### src/rtl/lab3_mem_line_adapter_pkg.sv
// Shared types for the line-to-word memory adapter: memory message layouts,
// message type codes and the adapter state encoding.
package lab3_mem_line_adapter_pkg;

    localparam logic [2:0] MEM_READ  = 3'd0;
    localparam logic [2:0] MEM_WRITE = 3'd1;
    localparam logic [2:0] MEM_INIT  = 3'd2;

    localparam int WORDS_PER_LINE = 4;

    typedef struct packed {
        logic [2:0]   msg_type;
        logic [7:0]   opaque;
        logic [31:0]  addr;
        logic [3:0]   len;
        logic [127:0] data;
    } mem_req_16B_t;

    typedef struct packed {
        logic [2:0]   msg_type;
        logic [7:0]   opaque;
        logic [1:0]   test;
        logic [3:0]   len;
        logic [127:0] data;
    } mem_resp_16B_t;

    typedef struct packed {
        logic [2:0]  msg_type;
        logic [7:0]  opaque;
        logic [31:0] addr;
        logic [1:0]  len;
        logic [31:0] data;
    } mem_req_4B_t;

    typedef struct packed {
        logic [2:0]  msg_type;
        logic [7:0]  opaque;
        logic [1:0]  test;
        logic [1:0]  len;
        logic [31:0] data;
    } mem_resp_4B_t;

    typedef enum logic [1:0] {
        ADPT_IDLE = 2'd0,
        ADPT_XFER = 2'd1,
        ADPT_RESP = 2'd2
    } adpt_state_e;

    // Single-character state tag for line traces.
    function automatic logic [7:0] adpt_trace_char(adpt_state_e s);
        case (s)
            ADPT_IDLE: return "I";
            ADPT_XFER: return "X";
            default:   return "R";
        endcase
    endfunction

endpackage

### src/rtl/lab3_mem_line_adapter_if.sv
// Bundle of the line-side (cache) and word-side (memory) handshakes.
// master = cache + memory environment, slave = the adapter.
interface lab3_mem_line_adapter_if;
    import lab3_mem_line_adapter_pkg::*;

    mem_req_16B_t  linereq_msg;
    logic          linereq_val;
    logic          linereq_rdy;

    mem_resp_16B_t lineresp_msg;
    logic          lineresp_val;
    logic          lineresp_rdy;

    mem_req_4B_t   wordreq_msg;
    logic          wordreq_val;
    logic          wordreq_rdy;

    mem_resp_4B_t  wordresp_msg;
    logic          wordresp_val;
    logic          wordresp_rdy;

    modport master (
        output linereq_msg, linereq_val,
        input  linereq_rdy,
        input  lineresp_msg, lineresp_val,
        output lineresp_rdy,
        input  wordreq_msg, wordreq_val,
        output wordreq_rdy,
        output wordresp_msg, wordresp_val,
        input  wordresp_rdy
    );

    modport slave (
        input  linereq_msg, linereq_val,
        output linereq_rdy,
        output lineresp_msg, lineresp_val,
        input  lineresp_rdy,
        output wordreq_msg, wordreq_val,
        input  wordreq_rdy,
        input  wordresp_msg, wordresp_val,
        output wordresp_rdy
    );

endinterface

### src/rtl/lab3_mem_line_adapter_dpath.sv
// Datapath: latched line request, 4x32b gather register for read data,
// and the per-word request / assembled line response muxing.
module lab3_mem_line_adapter_dpath
    import lab3_mem_line_adapter_pkg::*;
(
    input  logic          clk,
    input  logic          reset,
    input  logic          line_load,
    input  mem_req_16B_t  linereq_msg,
    input  logic [1:0]    word_idx,
    input  logic          gather_en,
    input  logic [1:0]    gather_idx,
    input  logic [31:0]   gather_data,
    output mem_req_4B_t   wordreq_msg,
    output mem_resp_16B_t lineresp_msg
);

    logic [2:0]   type_reg;
    logic [7:0]   opaque_reg;
    logic [27:0]  addr_reg;
    logic [31:0]  line_word_reg [WORDS_PER_LINE];
    logic [31:0]  gather_reg    [WORDS_PER_LINE];
    logic [127:0] gathered;

    // Line address is stored without its byte offset: requests are always line aligned.
    always_ff @(posedge clk or negedge reset) begin
        if (!reset) begin
            type_reg   <= '0;
            opaque_reg <= '0;
            addr_reg   <= '0;
            for (int i = 0; i < WORDS_PER_LINE; i++) begin
                line_word_reg[i] <= '0;
                gather_reg[i]    <= '0;
            end
        end else begin
            if (line_load) begin
                type_reg   <= linereq_msg.msg_type;
                opaque_reg <= linereq_msg.opaque;
                addr_reg   <= linereq_msg.addr[31:4];
                for (int i = 0; i < WORDS_PER_LINE; i++) begin
                    line_word_reg[i] <= linereq_msg.data[32*i +: 32];
                end
            end
            if (gather_en) begin
                gather_reg[gather_idx] <= gather_data;
            end
        end
    end

    for (genvar gi = 0; gi < WORDS_PER_LINE; gi++) begin : g_gather
        assign gathered[32*gi +: 32] = gather_reg[gi];
    end

    always_comb begin
        wordreq_msg          = '0;
        wordreq_msg.msg_type = (type_reg == MEM_READ) ? MEM_READ : MEM_WRITE;
        wordreq_msg.opaque   = {6'd0, word_idx};
        wordreq_msg.addr     = {addr_reg, word_idx, 2'b00};
        wordreq_msg.len      = 2'd0;
        wordreq_msg.data     = line_word_reg[word_idx];
    end

    always_comb begin
        lineresp_msg          = '0;
        lineresp_msg.msg_type = type_reg;
        lineresp_msg.opaque   = opaque_reg;
        lineresp_msg.test     = 2'd0;
        lineresp_msg.len      = 4'd0;
        lineresp_msg.data     = (type_reg == MEM_READ) ? gathered : '0;
    end

    logic unused_line_bits;
    assign unused_line_bits = ^{linereq_msg.len, linereq_msg.addr[3:0]};

endmodule

### src/rtl/lab3_mem_line_adapter.sv
// Splits each 16B line request into four pipelined 4B word requests, gathers
// the in-order word responses and returns a single 16B line response.
module lab3_mem_line_adapter
    import lab3_mem_line_adapter_pkg::*;
#(
    parameter int p_max_outstanding = 4
)
(
    input  logic                    clk,
    input  logic                    reset,
    lab3_mem_line_adapter_if.slave  bus
);

    localparam logic [2:0] MAX_OUT    = 3'(p_max_outstanding);
    localparam logic [2:0] LINE_WORDS = 3'(WORDS_PER_LINE);

    adpt_state_e state_reg, state_next;
    logic [2:0]  sent_reg, sent_next;
    logic [2:0]  recv_reg, recv_next;
    logic [2:0]  in_flight;

    logic linereq_rdy;
    logic lineresp_val;
    logic wordreq_val;
    logic wordresp_rdy;
    logic line_load;
    logic gather_en;

    assign in_flight = sent_reg - recv_reg;

    always_ff @(posedge clk or negedge reset) begin
        if (!reset) begin
            state_reg <= ADPT_IDLE;
            sent_reg  <= '0;
            recv_reg  <= '0;
        end else begin
            state_reg <= state_next;
            sent_reg  <= sent_next;
            recv_reg  <= recv_next;
        end
    end

    always_comb begin
        state_next   = state_reg;
        sent_next    = sent_reg;
        recv_next    = recv_reg;
        linereq_rdy  = 1'b0;
        lineresp_val = 1'b0;
        wordreq_val  = 1'b0;
        wordresp_rdy = 1'b0;
        line_load    = 1'b0;
        gather_en    = 1'b0;
        case (state_reg)
            ADPT_IDLE: begin
                linereq_rdy = 1'b1;
                if (bus.linereq_val) begin
                    line_load  = 1'b1;
                    sent_next  = '0;
                    recv_next  = '0;
                    state_next = ADPT_XFER;
                end
            end
            ADPT_XFER: begin
                // Issue throttled by the in-flight window; responses always accepted.
                wordreq_val  = (sent_reg < LINE_WORDS) && (in_flight < MAX_OUT);
                wordresp_rdy = 1'b1;
                if (wordreq_val && bus.wordreq_rdy) begin
                    sent_next = sent_reg + 3'd1;
                end
                if (bus.wordresp_val) begin
                    gather_en = 1'b1;
                    recv_next = recv_reg + 3'd1;
                    if (recv_reg == LINE_WORDS - 3'd1) begin
                        state_next = ADPT_RESP;
                    end
                end
            end
            ADPT_RESP: begin
                lineresp_val = 1'b1;
                if (bus.lineresp_rdy) begin
                    state_next = ADPT_IDLE;
                end
            end
            default: state_next = ADPT_IDLE;
        endcase
    end

    assign bus.linereq_rdy  = linereq_rdy;
    assign bus.lineresp_val = lineresp_val;
    assign bus.wordreq_val  = wordreq_val;
    assign bus.wordresp_rdy = wordresp_rdy;

    lab3_mem_line_adapter_dpath u_dpath (
        .clk          (clk),
        .reset        (reset),
        .line_load    (line_load),
        .linereq_msg  (bus.linereq_msg),
        .word_idx     (sent_reg[1:0]),
        .gather_en    (gather_en),
        .gather_idx   (recv_reg[1:0]),
        .gather_data  (bus.wordresp_msg.data),
        .wordreq_msg  (bus.wordreq_msg),
        .lineresp_msg (bus.lineresp_msg)
    );

    // Memory answers in order, so each response must carry the index of the oldest word.
    assert property (@(posedge clk) disable iff (!reset)
        (state_reg == ADPT_XFER && bus.wordresp_val) |-> (bus.wordresp_msg.opaque == {6'd0, recv_reg[1:0]}));

    logic unused_resp_bits;
    assign unused_resp_bits = ^{bus.wordresp_msg.msg_type, bus.wordresp_msg.test,
                                bus.wordresp_msg.len, bus.wordresp_msg.opaque};

endmodule
### src/flat_wrapper.sv
// flat-port wrapper written by rule: the top's interface ports become plain ports
module lab3_mem_line_adapter_flat import lab3_mem_line_adapter_pkg::*;
#(
    parameter int p_max_outstanding = 4
)
  (clk, reset, bus_linereq_msg, bus_linereq_val, bus_linereq_rdy, bus_lineresp_msg, bus_lineresp_val, bus_lineresp_rdy, bus_wordreq_msg, bus_wordreq_val, bus_wordreq_rdy, bus_wordresp_msg, bus_wordresp_val, bus_wordresp_rdy);
  lab3_mem_line_adapter_if bus_i ();
  input  logic clk;
  input  logic reset;
  input wire logic [$bits(bus_i.linereq_msg)-1:0] bus_linereq_msg;
  input wire logic [$bits(bus_i.linereq_val)-1:0] bus_linereq_val;
  output wire logic [$bits(bus_i.linereq_rdy)-1:0] bus_linereq_rdy;
  output wire logic [$bits(bus_i.lineresp_msg)-1:0] bus_lineresp_msg;
  output wire logic [$bits(bus_i.lineresp_val)-1:0] bus_lineresp_val;
  input wire logic [$bits(bus_i.lineresp_rdy)-1:0] bus_lineresp_rdy;
  output wire logic [$bits(bus_i.wordreq_msg)-1:0] bus_wordreq_msg;
  output wire logic [$bits(bus_i.wordreq_val)-1:0] bus_wordreq_val;
  input wire logic [$bits(bus_i.wordreq_rdy)-1:0] bus_wordreq_rdy;
  input wire logic [$bits(bus_i.wordresp_msg)-1:0] bus_wordresp_msg;
  input wire logic [$bits(bus_i.wordresp_val)-1:0] bus_wordresp_val;
  output wire logic [$bits(bus_i.wordresp_rdy)-1:0] bus_wordresp_rdy;
  assign bus_i.linereq_msg = bus_linereq_msg;
  assign bus_i.linereq_val = bus_linereq_val;
  assign bus_linereq_rdy = bus_i.linereq_rdy;
  assign bus_lineresp_msg = bus_i.lineresp_msg;
  assign bus_lineresp_val = bus_i.lineresp_val;
  assign bus_i.lineresp_rdy = bus_lineresp_rdy;
  assign bus_wordreq_msg = bus_i.wordreq_msg;
  assign bus_wordreq_val = bus_i.wordreq_val;
  assign bus_i.wordreq_rdy = bus_wordreq_rdy;
  assign bus_i.wordresp_msg = bus_wordresp_msg;
  assign bus_i.wordresp_val = bus_wordresp_val;
  assign bus_wordresp_rdy = bus_i.wordresp_rdy;
  lab3_mem_line_adapter #(.p_max_outstanding(p_max_outstanding)) u_core (.clk(clk), .reset(reset), .bus(bus_i));
endmodule
### config.mk
export PLATFORM = asap7
export DESIGN_NAME = lab3_mem_line_adapter_flat
export DESIGN_NICKNAME = d
export VERILOG_FILES = /design/src/rtl/lab3_mem_line_adapter_pkg.sv /design/src/rtl/lab3_mem_line_adapter_if.sv /design/src/rtl/lab3_mem_line_adapter_dpath.sv /design/src/rtl/lab3_mem_line_adapter.sv /design/src/flat_wrapper.sv
export SDC_FILE = /design/constraint.sdc
export NUM_CORES = 1
export LEC_CHECK = 0
export ABC_AREA = 0
export BUFFER_PORTS_ARGS = -buffer_cell BUFx2_ASAP7_75t_R
export CAP_MARGIN = 25
export CORE_ASPECT_RATIO = 1.2
export CORE_MARGIN = 2
export CORE_UTILIZATION = 35
export CORNER = TC
export DETAILED_ROUTE_END_ITERATION = 10
export GPL_ROUTABILITY_DRIVEN = 1
export PLACE_DENSITY = 0.6
export SYNTH_ARGS = -nofsm -noshare
export SYNTH_HDL_FRONTEND = slang
export SYNTH_HIERARCHICAL = 1
export SYNTH_MINIMUM_KEEP_SIZE = 0
export SYNTH_SLANG_ARGS = --single-unit
### constraint.sdc
# times in ps, capacitances in fF
create_clock -name clk -period 370 [get_ports clk]
set_clock_uncertainty 5 [all_clocks]
set_input_delay 111 -clock clk [delete_from_list [all_inputs] [get_ports clk]]
set_output_delay 111 -clock clk [all_outputs]
set_load 1 [all_outputs]
==> results of run 1 <==
-- kinds of logic (layout without fill, tap and decap cells) --
logic type	count (synthesis)	after routing	synth area share (%)
AOI/OAI and AO/OA	405	405	16.4
buffers and inverters	351	758	10.3
DFF	303	303	50.3
other	3	321	0.0574
and+or+nand+nor	511	511	22.8
xor gates and xnor gates	1	1	0.0766
-- stage by stage --
step	total power [mW]	TNS (ps)	utilization, %
floorplan	4.23	0	-
global placement	4.85	0	42.1
detailed placement	4.87	0	42.1
CTS	5.97	-12113	44.8
global route	6.30	-14246	45.3
finish	6.07	-11777	45.3
-- worst paths after layout --
path / startpoint / endpoint / slack, ps / cells past startpoint
setup / recovery: u_core/u_dpath/type_reg[0] / bus_lineresp_msg[16] / -83 / 7
max in group asynchronous: reset / u_core/u_dpath/gather_reg[87] / 182 / 2
setup reg to reg: u_core/recv_reg[1] / u_core/u_dpath/gather_reg[59] / 40 / 5
hold / removal: reset / u_core/u_dpath/addr_reg[24] / 14 / 1
hold reg to reg: u_core/u_dpath/line_word_reg[98] / u_core/u_dpath/line_word_reg[98] / 72 / 2
min in group clk: bus_linereq_msg[29] / u_core/u_dpath/line_word_reg[125] / 34 / 2
-- what timing repair did --
item | 4_1_cts | 5_1_grt
resized for setup | 182 | 87
endpoints found under the setup margin | 166 | 164
setup buffers | 15 | 14
pin swaps | 2 | 3
gates cloned | 17 | 4
-- power by group --
group | switching [mW] | internal (mW) | total (mW)
Sequential | 0.477 | 1.66 | 2.13
Clock | 0.354 | 0.375 | 0.729
Combinational | 1.47 | 1.74 | 3.21
Total | 2.30 | 3.77 | 6.07
-- routing by layer --
layer / part of all wire, % / vias to the layer above / GRT usage (%)
M3: 43 / 1218 / 15.3
M2: 38 / 9302 / 19.8
M5: 4.9 / 0 / 2.76
M6: 0 / 0 / 0
M7: 0 / - / 0
M4: 14 / 207 / 4.33
M1: - / 6099 / -
-- critical path, delay by kind of cell (launching register included) --
| family | cells | cell delay, ps |
|---|---|---|
| DFF | 1 | 68 |
| buffers and inverters | 5 | 108 |
| and+or+nand+nor | 2 | 55 |
-- area by class of cell --
class,instances,area [sq um]
fillers,3149,353
flip-flops and latches,303,115
multi-input cells,917,91.3
repair buffers,515,49.9
tie cells,321,14.0
inverters,211,9.43
clock buffers,24,6.46
well taps,206,6.01
clock inverters,8,0.889
-- synth_stat cells (2+ instances only) --
library cell,count
OA21x2,65
OA211x2,33
NOR2x2,109
DFFASRHQNx1,303
INVx3,2
BUFx2,87
INVx2,4
NOR2x1,254
OR4x1,32
INVx1,204
AND4x1,35
BUFx12f,17
BUFx4f,4
BUFx6f,2
BUFx3,30
AND2x2,4
TIEHIx1,2
AO21x1,303
OR3x1,35
NAND2x1,33
AND3x1,7
==> summary.md, run 1 <==
| Metric | Value |
|---|---|
| Status | finished with violations |
| Failing checks | setup timing |
| Clk slew on worst S/H paths | 17 ps |
| Number of synthesized register bits | 303 |
| Initial DRC Count | 425 |
| DR WL/cell | 2.60 um |
| Vias in the first global route | 15400 |
| Max Transition Viols Final | 0 |
| Max_slew headroom | 25.7% |
| Slew @ Worst Pin | 238 ps |
| CP required | 254 ps |
| Critical path's slowest cell | DFFASRHQNx1 |
| Crit path DAT | 337 ps |
| H-tree depth | 1 |
| First-pass GRT wire length | 9420 um |
| CP Class | reg2out |
| 1st-pass router iterations | 4 |
| Fin Hold WS | 13.9 ps |
| Max-cap violations | 0 |
| Clock latency on the worst-skew pair | 90 ps |
| Buffers on Ports | 412 |
| Via density | 6.72 |
| Worst ir drop on vdd | 7000 uV |
| I/O Pins | 454 |
| Ys async rst share | 100% |
| Nets@finish | 2515 |
| Sequential share of the synthesized area | 50.3% |
| PnR worst setup slack | -82.9 ps |
| Crit end category | output pin |
| Most frequent cells in the layout | AO21x1 (303), DFFASRHQNx1 (303), TIEHIx1 (303) |
| Hold Path Class | in2async |
| Unrepaired setup endpoints after global routing | true |
| Clock period minus final worst setup slack | 453 ps |
| Crit-path cells | INVx3 > OR3x2 > BUFx12f > BUFx12f > BUFx6f > NOR2x2 > BUFx2 |
| CP peak stage delay | 68 ps |
| Num rows | 103 |
| Post-Synthesis Cell Area | 228 sq um |
| Placed Cells | 2429 |
| Clock sink total | 303 |
| CTS Hold Bufs | 0 |
| Final instance area | 293 sq um |
| Crit-path max FO | 7 |
| Vias | 16800 |
| Vert. Die Dim | 32.0 um |
| Core outline area | 646 sq um |
| WL M2 | 2460 um |
| CTS Buf Count | 18 |
| Final wirelength | 6510 um |
| Total grt overflow | 0 |
| Fmax | 2210 MHz |
| M4 routed WL | 916 um |
| Pwr/cell area | 20700 nW/um^2 |
| Share of layout cells above drive strength 1 | 34.5% |
| Cell variety after synth | 30 |
| Synth area leaders | DFFASRHQNx1 (50%), AO21x1 (12%), NOR2x1 (9.7%), NOR2x2 (7.0%), INVx1 (3.9%) |
| Leak | 212 nW |
| Leading area contributor after synthesis | DFFASRHQNx1 |
| Clk root buf | BUFx8 |
| ANT nets after route | 0 |
| Layout area overhead | 28.2% |
| Finish-stage setup viols | 164 |
| Top_reg_cell synth | DFFASRHQNx1 |
| Clock Tree Buf Depth | 3 |
| Post-Synthesis Cells | 1574 |
| Pre-CTS setup slack | 9.57 ps |
| Critical path's most frequent cell | BUFx12f |
| Initial Utilization | 35.4% |
| Hold Vio Cnt, Final | 0 |
| CP Launch Type | register |
| GPL Wtd Cong | 0.561 |
| Detailed placer's ending HPWL | 4770 um |
| Post-synth top area share | 50.3% |
| DR DRC count | 0 |
| Gr usage total | 8.50% |
| Largest net degree at the start of global routing | 75 |
| TritonCTS clock tree | done |
| Die width | 27.3 um |
| DIE AREA | 874 sq um |
| Syn avg cell area | 0.145 sq um |
| Placed inst area | 272 sq um |
| Final std cells w/o fill | 2505 |
| Ys Warns | 34 |
| Fin crit share | 122% |
| Antenna cells | 0 |
| M3 WL | 2820 um |
Power figures use the tool's default switching activity.
==> run 2, diff against run 1 <==
--- a/config.mk
+++ b/config.mk
@@ -10,11 +10,10 @@
 export CAP_MARGIN = 25
 export CORE_ASPECT_RATIO = 1.2
 export CORE_MARGIN = 2
-export CORE_UTILIZATION = 35
+export CORE_UTILIZATION = 39
 export CORNER = TC
 export DETAILED_ROUTE_END_ITERATION = 10
 export GPL_ROUTABILITY_DRIVEN = 1
-export PLACE_DENSITY = 0.6
 export SYNTH_ARGS = -nofsm -noshare
 export SYNTH_HDL_FRONTEND = slang
 export SYNTH_HIERARCHICAL = 1
==> summary.md, run 2 (synthesis results as in run 1) <==
| Metric | Value |
|---|---|
| I/O Pins | 454 (unchanged) |
| Worst ir drop on vdd | 10900 uV (+56%) |
| CTS Buf Count | 18 (unchanged) |
| First-pass GRT wire length | 9020 um (-4.3%) |
| PnR worst setup slack | -75.5 ps (+7.44 ps) |
| H-tree depth | 1 (unchanged) |
| Hold Vio Cnt, Final | 0 (unchanged) |
| CP peak stage delay | 62 ps (-6 ps) |
| Initial DRC Count | 496 (+17%) |
| Clk slew on worst S/H paths | 18 ps (+2 ps) |
| Antenna cells | 0 (unchanged) |
| DIE AREA | 796 sq um (-8.9%) |
| Crit-path max FO | 8 (+1) |
| Crit-path cells | BUFx6f > INVx8 > BUFx12f > NAND2x2 > OA211x2 > AO21x1 > BUFx3 |
| CP required | 254 ps (about the same) |
| GPL Wtd Cong | 0.560 (-0.18%) |
| Fin crit share | 120% (-2.0 points) |
| Largest net degree at the start of global routing | 102 (+36%) |
| Crit-path leading delay family | buffers and inverters |
| Critical path's slowest cell | DFFASRHQNx1 |
| Share of layout cells above drive strength 1 | 33.7% (-0.81 points) |
| Layout area overhead | 26.2% |
| 1st-pass router iterations | 4 (unchanged) |
| Detailed placer's ending HPWL | 4520 um (-5.1%) |
| DR WL/cell | 2.52 um (-3.0%) |
| Unrepaired setup endpoints after global routing | true |
| Clock sink total | 303 (unchanged) |
| Slew @ Worst Pin | 203 ps (-34.6 ps) |
| Vert. Die Dim | 30.5 um (-4.6%) |
| Commonest non-fill, non-tap cell in the layout | BUFx2 |
| Gr usage total | 8.91% (+0.41 points) |
| Crit end category | output pin |
| Crit path buf inv count | 4 (-1) |
| Pre-CTS setup slack | -0.814 ps (-10.4 ps) |
| Max Transition Viols Final | 0 (unchanged) |
| Reg-to-reg startpoint | u_core/state_reg[0] |
| CP Launch Type | register |
| Num rows | 97 (-5.8%) |
| Nets@finish | 2505 (-0.40%) |
| DR DRC count | 0 (unchanged) |
| Clock period minus final worst setup slack | 446 ps (-7.44 ps) |
| Finish-stage setup viols | 164 (unchanged) |
| Via density | 6.68 (-0.54%) |
| Final wirelength | 6260 um (-3.9%) |
| Failing checks | setup timing |
| Clock Tree Buf Depth | 3 (unchanged) |
| Max-cap violations | 0 (unchanged) |
| Hold Path Class | in2async |
| TritonCTS clock tree | done |
| ANT nets after route | 0 (unchanged) |
| Crit path DAT | 330 ps (-7 ps) |
| CP Launch Point | u_core/sent_reg[1] |
| Setup TNS | -11058 ps (+719 ps) |
| Total Power | 5.90 mW (-2.9%) |
| Vias | 16600 (-1.4%) |
| Status | finished with violations |
| CP Class | reg2out |
| Buffers on Ports | 412 (unchanged) |
| Pwr/cell area | 20500 nW/um^2 (-1.4%) |
| Max_slew headroom | 36.5% (+11 points) |
| Core outline area | 577 sq um (-11%) |
| Clock latency on the worst-skew pair | 88 ps (-2 ps) |
| Initial Utilization | 39.6% (+4.2 points) |
| Leak | 201 nW (-5.2%) |
| Total grt overflow | 0 (unchanged) |
| Clk root buf | BUFx8 |
| Most frequent cells in the layout | BUFx2 (343), AO21x1 (303), DFFASRHQNx1 (303), TIEHIx1 (303), NOR2x1 (253) |
| Vias in the first global route | 14900 (-3.1%) |
| Fmax | 2240 MHz (+1.7%) |
| Die width | 26.1 um (-4.5%) |
## run 2: changes by cell type in the layout (fill, tap and decap cells not counted), sizes merged
| cell | delta |
|---|---|
| CKINVDC | +1 |
| BUF | -14 |
| INV | +3 |
## run 2: layer usage
metal / up-vias / wire, um / track usage (%)
M3: 1212 / 2660 / 15.6
M6: 0 / 0 / 0
M5: 0 / 348 / 3.09
M2: 9072 / 2290 / 20.2
M1: 6079 / - / -
M7: - / 0 / 0
M4: 225 / 961 / 5.47
## run 2: where the power goes
part	leakage [nW]	switching (mW)	total, mW	internal (mW)
registers	52.9	0.461	2.12	1.66
clock network	10.4	0.360	0.714	0.354
logic	138	1.43	3.07	1.63
total	201	2.25	5.90	3.64
## run 2: metrics by stage
step                      util, %  std cells  hold slack [ps]  area (sq um)
after global routing         50.0       2483             16.0           288
after detailed placement     47.1       2413             69.6           272
after global placement       47.1       2413             70.1           272
after floorplan                 -       1892             67.5           242
after CTS                    49.0       2459             21.2           283
final                        50.0       2483             20.2           288
## run 2: repair_timing
item	in CTS	in global routing
gates resized for setup	93	60
endpoints found under the setup margin	166	166
pin swaps	1	2
setup buffers	5	15
cloned	9	10
hold buffers	0	0
## run 2: final timing paths
check / end / cells past startpoint / slack, ps
worst max-delay path: bus_wordreq_msg[20] / 7 / -76
worst min-delay path: u_core/u_dpath/addr_reg[1] / 1 / 20
worst max register to register: u_core/u_dpath/gather_reg[54] / 6 / 24
worst min register to register: u_core/u_dpath/gather_reg[54] / 2 / 70
max in group asynchronous: u_core/u_dpath/gather_reg[87] / 2 / 213
min in group clk: u_core/u_dpath/addr_reg[8] / 2 / 34
## run 2: area by class of cell
type	instances	area (sq um)
Sequential cell	303	115
Clock inverter	10	1.34
Multi-Input combinational cell	917	90.6
Fill cell	3001	289
Timing Repair inverter	2	0.190
Tap cell	194	5.66
Inverter	211	9.51
Timing Repair Buffer	503	46.1
Tie cell	321	14.0
Clock buffer	22	5.98
==> run 3, diff against run 2 <==
--- a/config.mk
+++ b/config.mk
@@ -8,7 +8,6 @@
 export ABC_AREA = 0
 export BUFFER_PORTS_ARGS = -buffer_cell BUFx2_ASAP7_75t_R
 export CAP_MARGIN = 25
-export CORE_ASPECT_RATIO = 1.2
 export CORE_MARGIN = 2
 export CORE_UTILIZATION = 39
 export CORNER = TC
==> summary.md, run 3 (synthesis results as in run 1) <==
| Metric | Value |
|---|---|
| CTS Hold Bufs | 0 (unchanged) |
| CP Class | reg2out |
| I/O Pins | 454 (unchanged) |
| Fmax | 2240 MHz (about the same) |
| Max_slew headroom | 32.5% (-4.0 points) |
| Final core utilization | 50.3% (+0.34 points) |
| Largest net degree at the start of global routing | 92 (-9.8%) |
| Crit-path max FO | 7 (-1) |
| Pwr/cell area | 20700 nW/um^2 (+1.4%) |
| Antenna cells | 0 (unchanged) |
| Clock latency on the worst-skew pair | 91 ps (+3 ps) |
| Die width | 28.2 um (+8.1%) |
| Crit path buf inv count | 5 (+1) |
| Slew @ Worst Pin | 216 ps (+12.8 ps) |
| Hold Path Class | in2async |
| Buffers on Ports | 412 (unchanged) |
| CTS Buf Count | 19 (+1) |
| Detailed placer's ending HPWL | 4550 um (+0.64%) |
| Fillers | 2984 (-0.57%) |
| Max Transition Viols Final | 0 (unchanged) |
| Total Power | 6.05 mW (+2.6%) |
| H-tree depth | 1 (unchanged) |
| TritonCTS clock tree | done |
| Fin Hold WS | 18.3 ps (-1.85 ps) |
| Via density | 6.74 (+0.95%) |
| DR DRC count | 0 (unchanged) |
| Status | finished with violations |
| Worst ir drop on vdd | 5410 uV (-50%) |
| CP required | 254 ps (about the same) |
| CP peak stage delay | 60 ps (-2 ps) |
| Failing checks | setup timing |
| Crit path DAT | 330 ps (about the same) |
| Total grt overflow | 0 (unchanged) |
| Fin crit share | 120% (about the same) |
| ANT nets after route | 0 (unchanged) |
| 1st-pass router iterations | 5 (+1) |
| Placed inst area | 272 sq um (+0.31%) |
| Vias in the first global route | 15400 (+3.6%) |
| Nets@finish | 2518 (+0.52%) |
| Layout area overhead | 27.7% |
| Vert. Die Dim | 28.2 um (-7.6%) |
| Crit-path leading delay family | buffers and inverters |
| M4 routed WL | 887 um (-7.7%) |
| CP Launch Type | register |
| Clock Tree Buf Depth | 3 (unchanged) |
| Core outline area | 580 sq um (+0.52%) |
| Clock period minus final worst setup slack | 446 ps (+0.173 ps) |
| Multi-input logic area | 91.4 sq um (+0.92%) |
| DIE AREA | 795 sq um (-0.10%) |
| Final wirelength | 6280 um (+0.27%) |
| Vias | 16700 (+0.87%) |
| Clk root buf | BUFx8 |
| Unrepaired setup endpoints after global routing | true |
| M3 WL | 2740 um (+2.9%) |
| Initial DRC Count | 426 (-14%) |
| Critical path's slowest cell | DFFASRHQNx1 |
| Share of layout cells above drive strength 1 | 34.8% (+1.1 points) |
| Pre-CTS setup slack | 11.4 ps (+12.3 ps) |
| Crit end category | output pin |
| GPL Wtd Cong | 0.572 (+2.2%) |
| Leak | 209 nW (+3.7%) |
| First-pass GRT wire length | 9290 um (+3.0%) |
| Final instance area | 292 sq um (+1.2%) |
| Initial Utilization | 39.4% (-0.21 points) |
| Most frequent cells in the layout | AO21x1 (303), DFFASRHQNx1 (303), TIEHIx1 (303) |
| Crit-path cells | BUFx6f > BUFx12f > INVx11 > BUFx12f > NOR2x2 > AO21x1 > AO21x1 > BUFx3 |
| Gr usage total | 9.11% (+0.20 points) |
| Num rows | 89 (-8.2%) |
| Clk slew on worst S/H paths | 17 ps (about the same) |
| Finish-stage setup viols | 164 (unchanged) |
| Hold Vio Cnt, Final | 0 (unchanged) |
| Clock sink total | 303 (unchanged) |
| Max-cap violations | 0 (unchanged) |
| PnR worst setup slack | -75.7 ps (-0.173 ps) |
| FF+latch area | 115 sq um (unchanged) |
| WL M2 | 2320 um (+1.4%) |
| DR WL/cell | 2.53 um (+0.35%) |
==> run 3: changes by cell type in the layout (fill, tap and decap cells not counted), sizes merged <==
cell | before | now
CKINVDC | 2 | 1
INV | 221 | 222
BUF | 525 | 539
==> run 3: metal layers <==
layer  share of wire (%)  up-vias  GRT usage (%)
M7                     0        -              0
M6                     0        0              0
M5                   5.3        2           2.80
M4                    14      231           4.88
M3                    44     1139           16.7
M2                    37     9254           20.7
M1                     -     6106              -
==> run 3: path summary, 6_finish.rpt <==
check,from,end,slack (ps),depth (start not counted)
max,u_core/sent_reg[1],bus_wordreq_msg[31],-76,8
min,reset,u_core/u_dpath/gather_reg[26],18,1
max reg2reg,u_core/recv_reg[1],u_core/u_dpath/gather_reg[59],17,5
min reg2reg,u_core/u_dpath/gather_reg[59],u_core/u_dpath/gather_reg[59],70,2
max in group asynchronous,reset,u_core/u_dpath/addr_reg[17],201,2
min in group clk,bus_linereq_msg[46],u_core/u_dpath/line_word_reg[78],28,2
==> run 3: layout make-up <==
type,instances,share of cell area (%)
clock inverters,9,0.365
repair buffers,514,16.6
multi-input cells,917,31.3
clock buffers,25,2.29
well taps,178,1.78
flip-flops and latches,303,39.4
tie cells,321,4.81
inverters,211,3.26
repair inverters,3,0.155
==> run 3: repair_timing <==
action | 4_1_cts | 5_1_grt
gates cloned | 16 | 4
setup buffers | 12 | 4
gates resized for setup | 205 | 45
endpoints found under the setup margin | 166 | 166
pin swaps | 8 | 4
==> run 3: power breakdown <==
group          internal [mW]  switching (mW)
Clock                  0.392           0.367
Combinational           1.70            1.48
Sequential              1.66           0.463
==> run 3: stage by stage <==
stage          cells  setup TNS, ps
2_1_floorplan   1892              0
3_3_place_gp    2412              0
3_5_place_dp    2412              0
4_1_cts         2474         -11406
5_1_grt         2481         -13342
6_report        2481         -11033
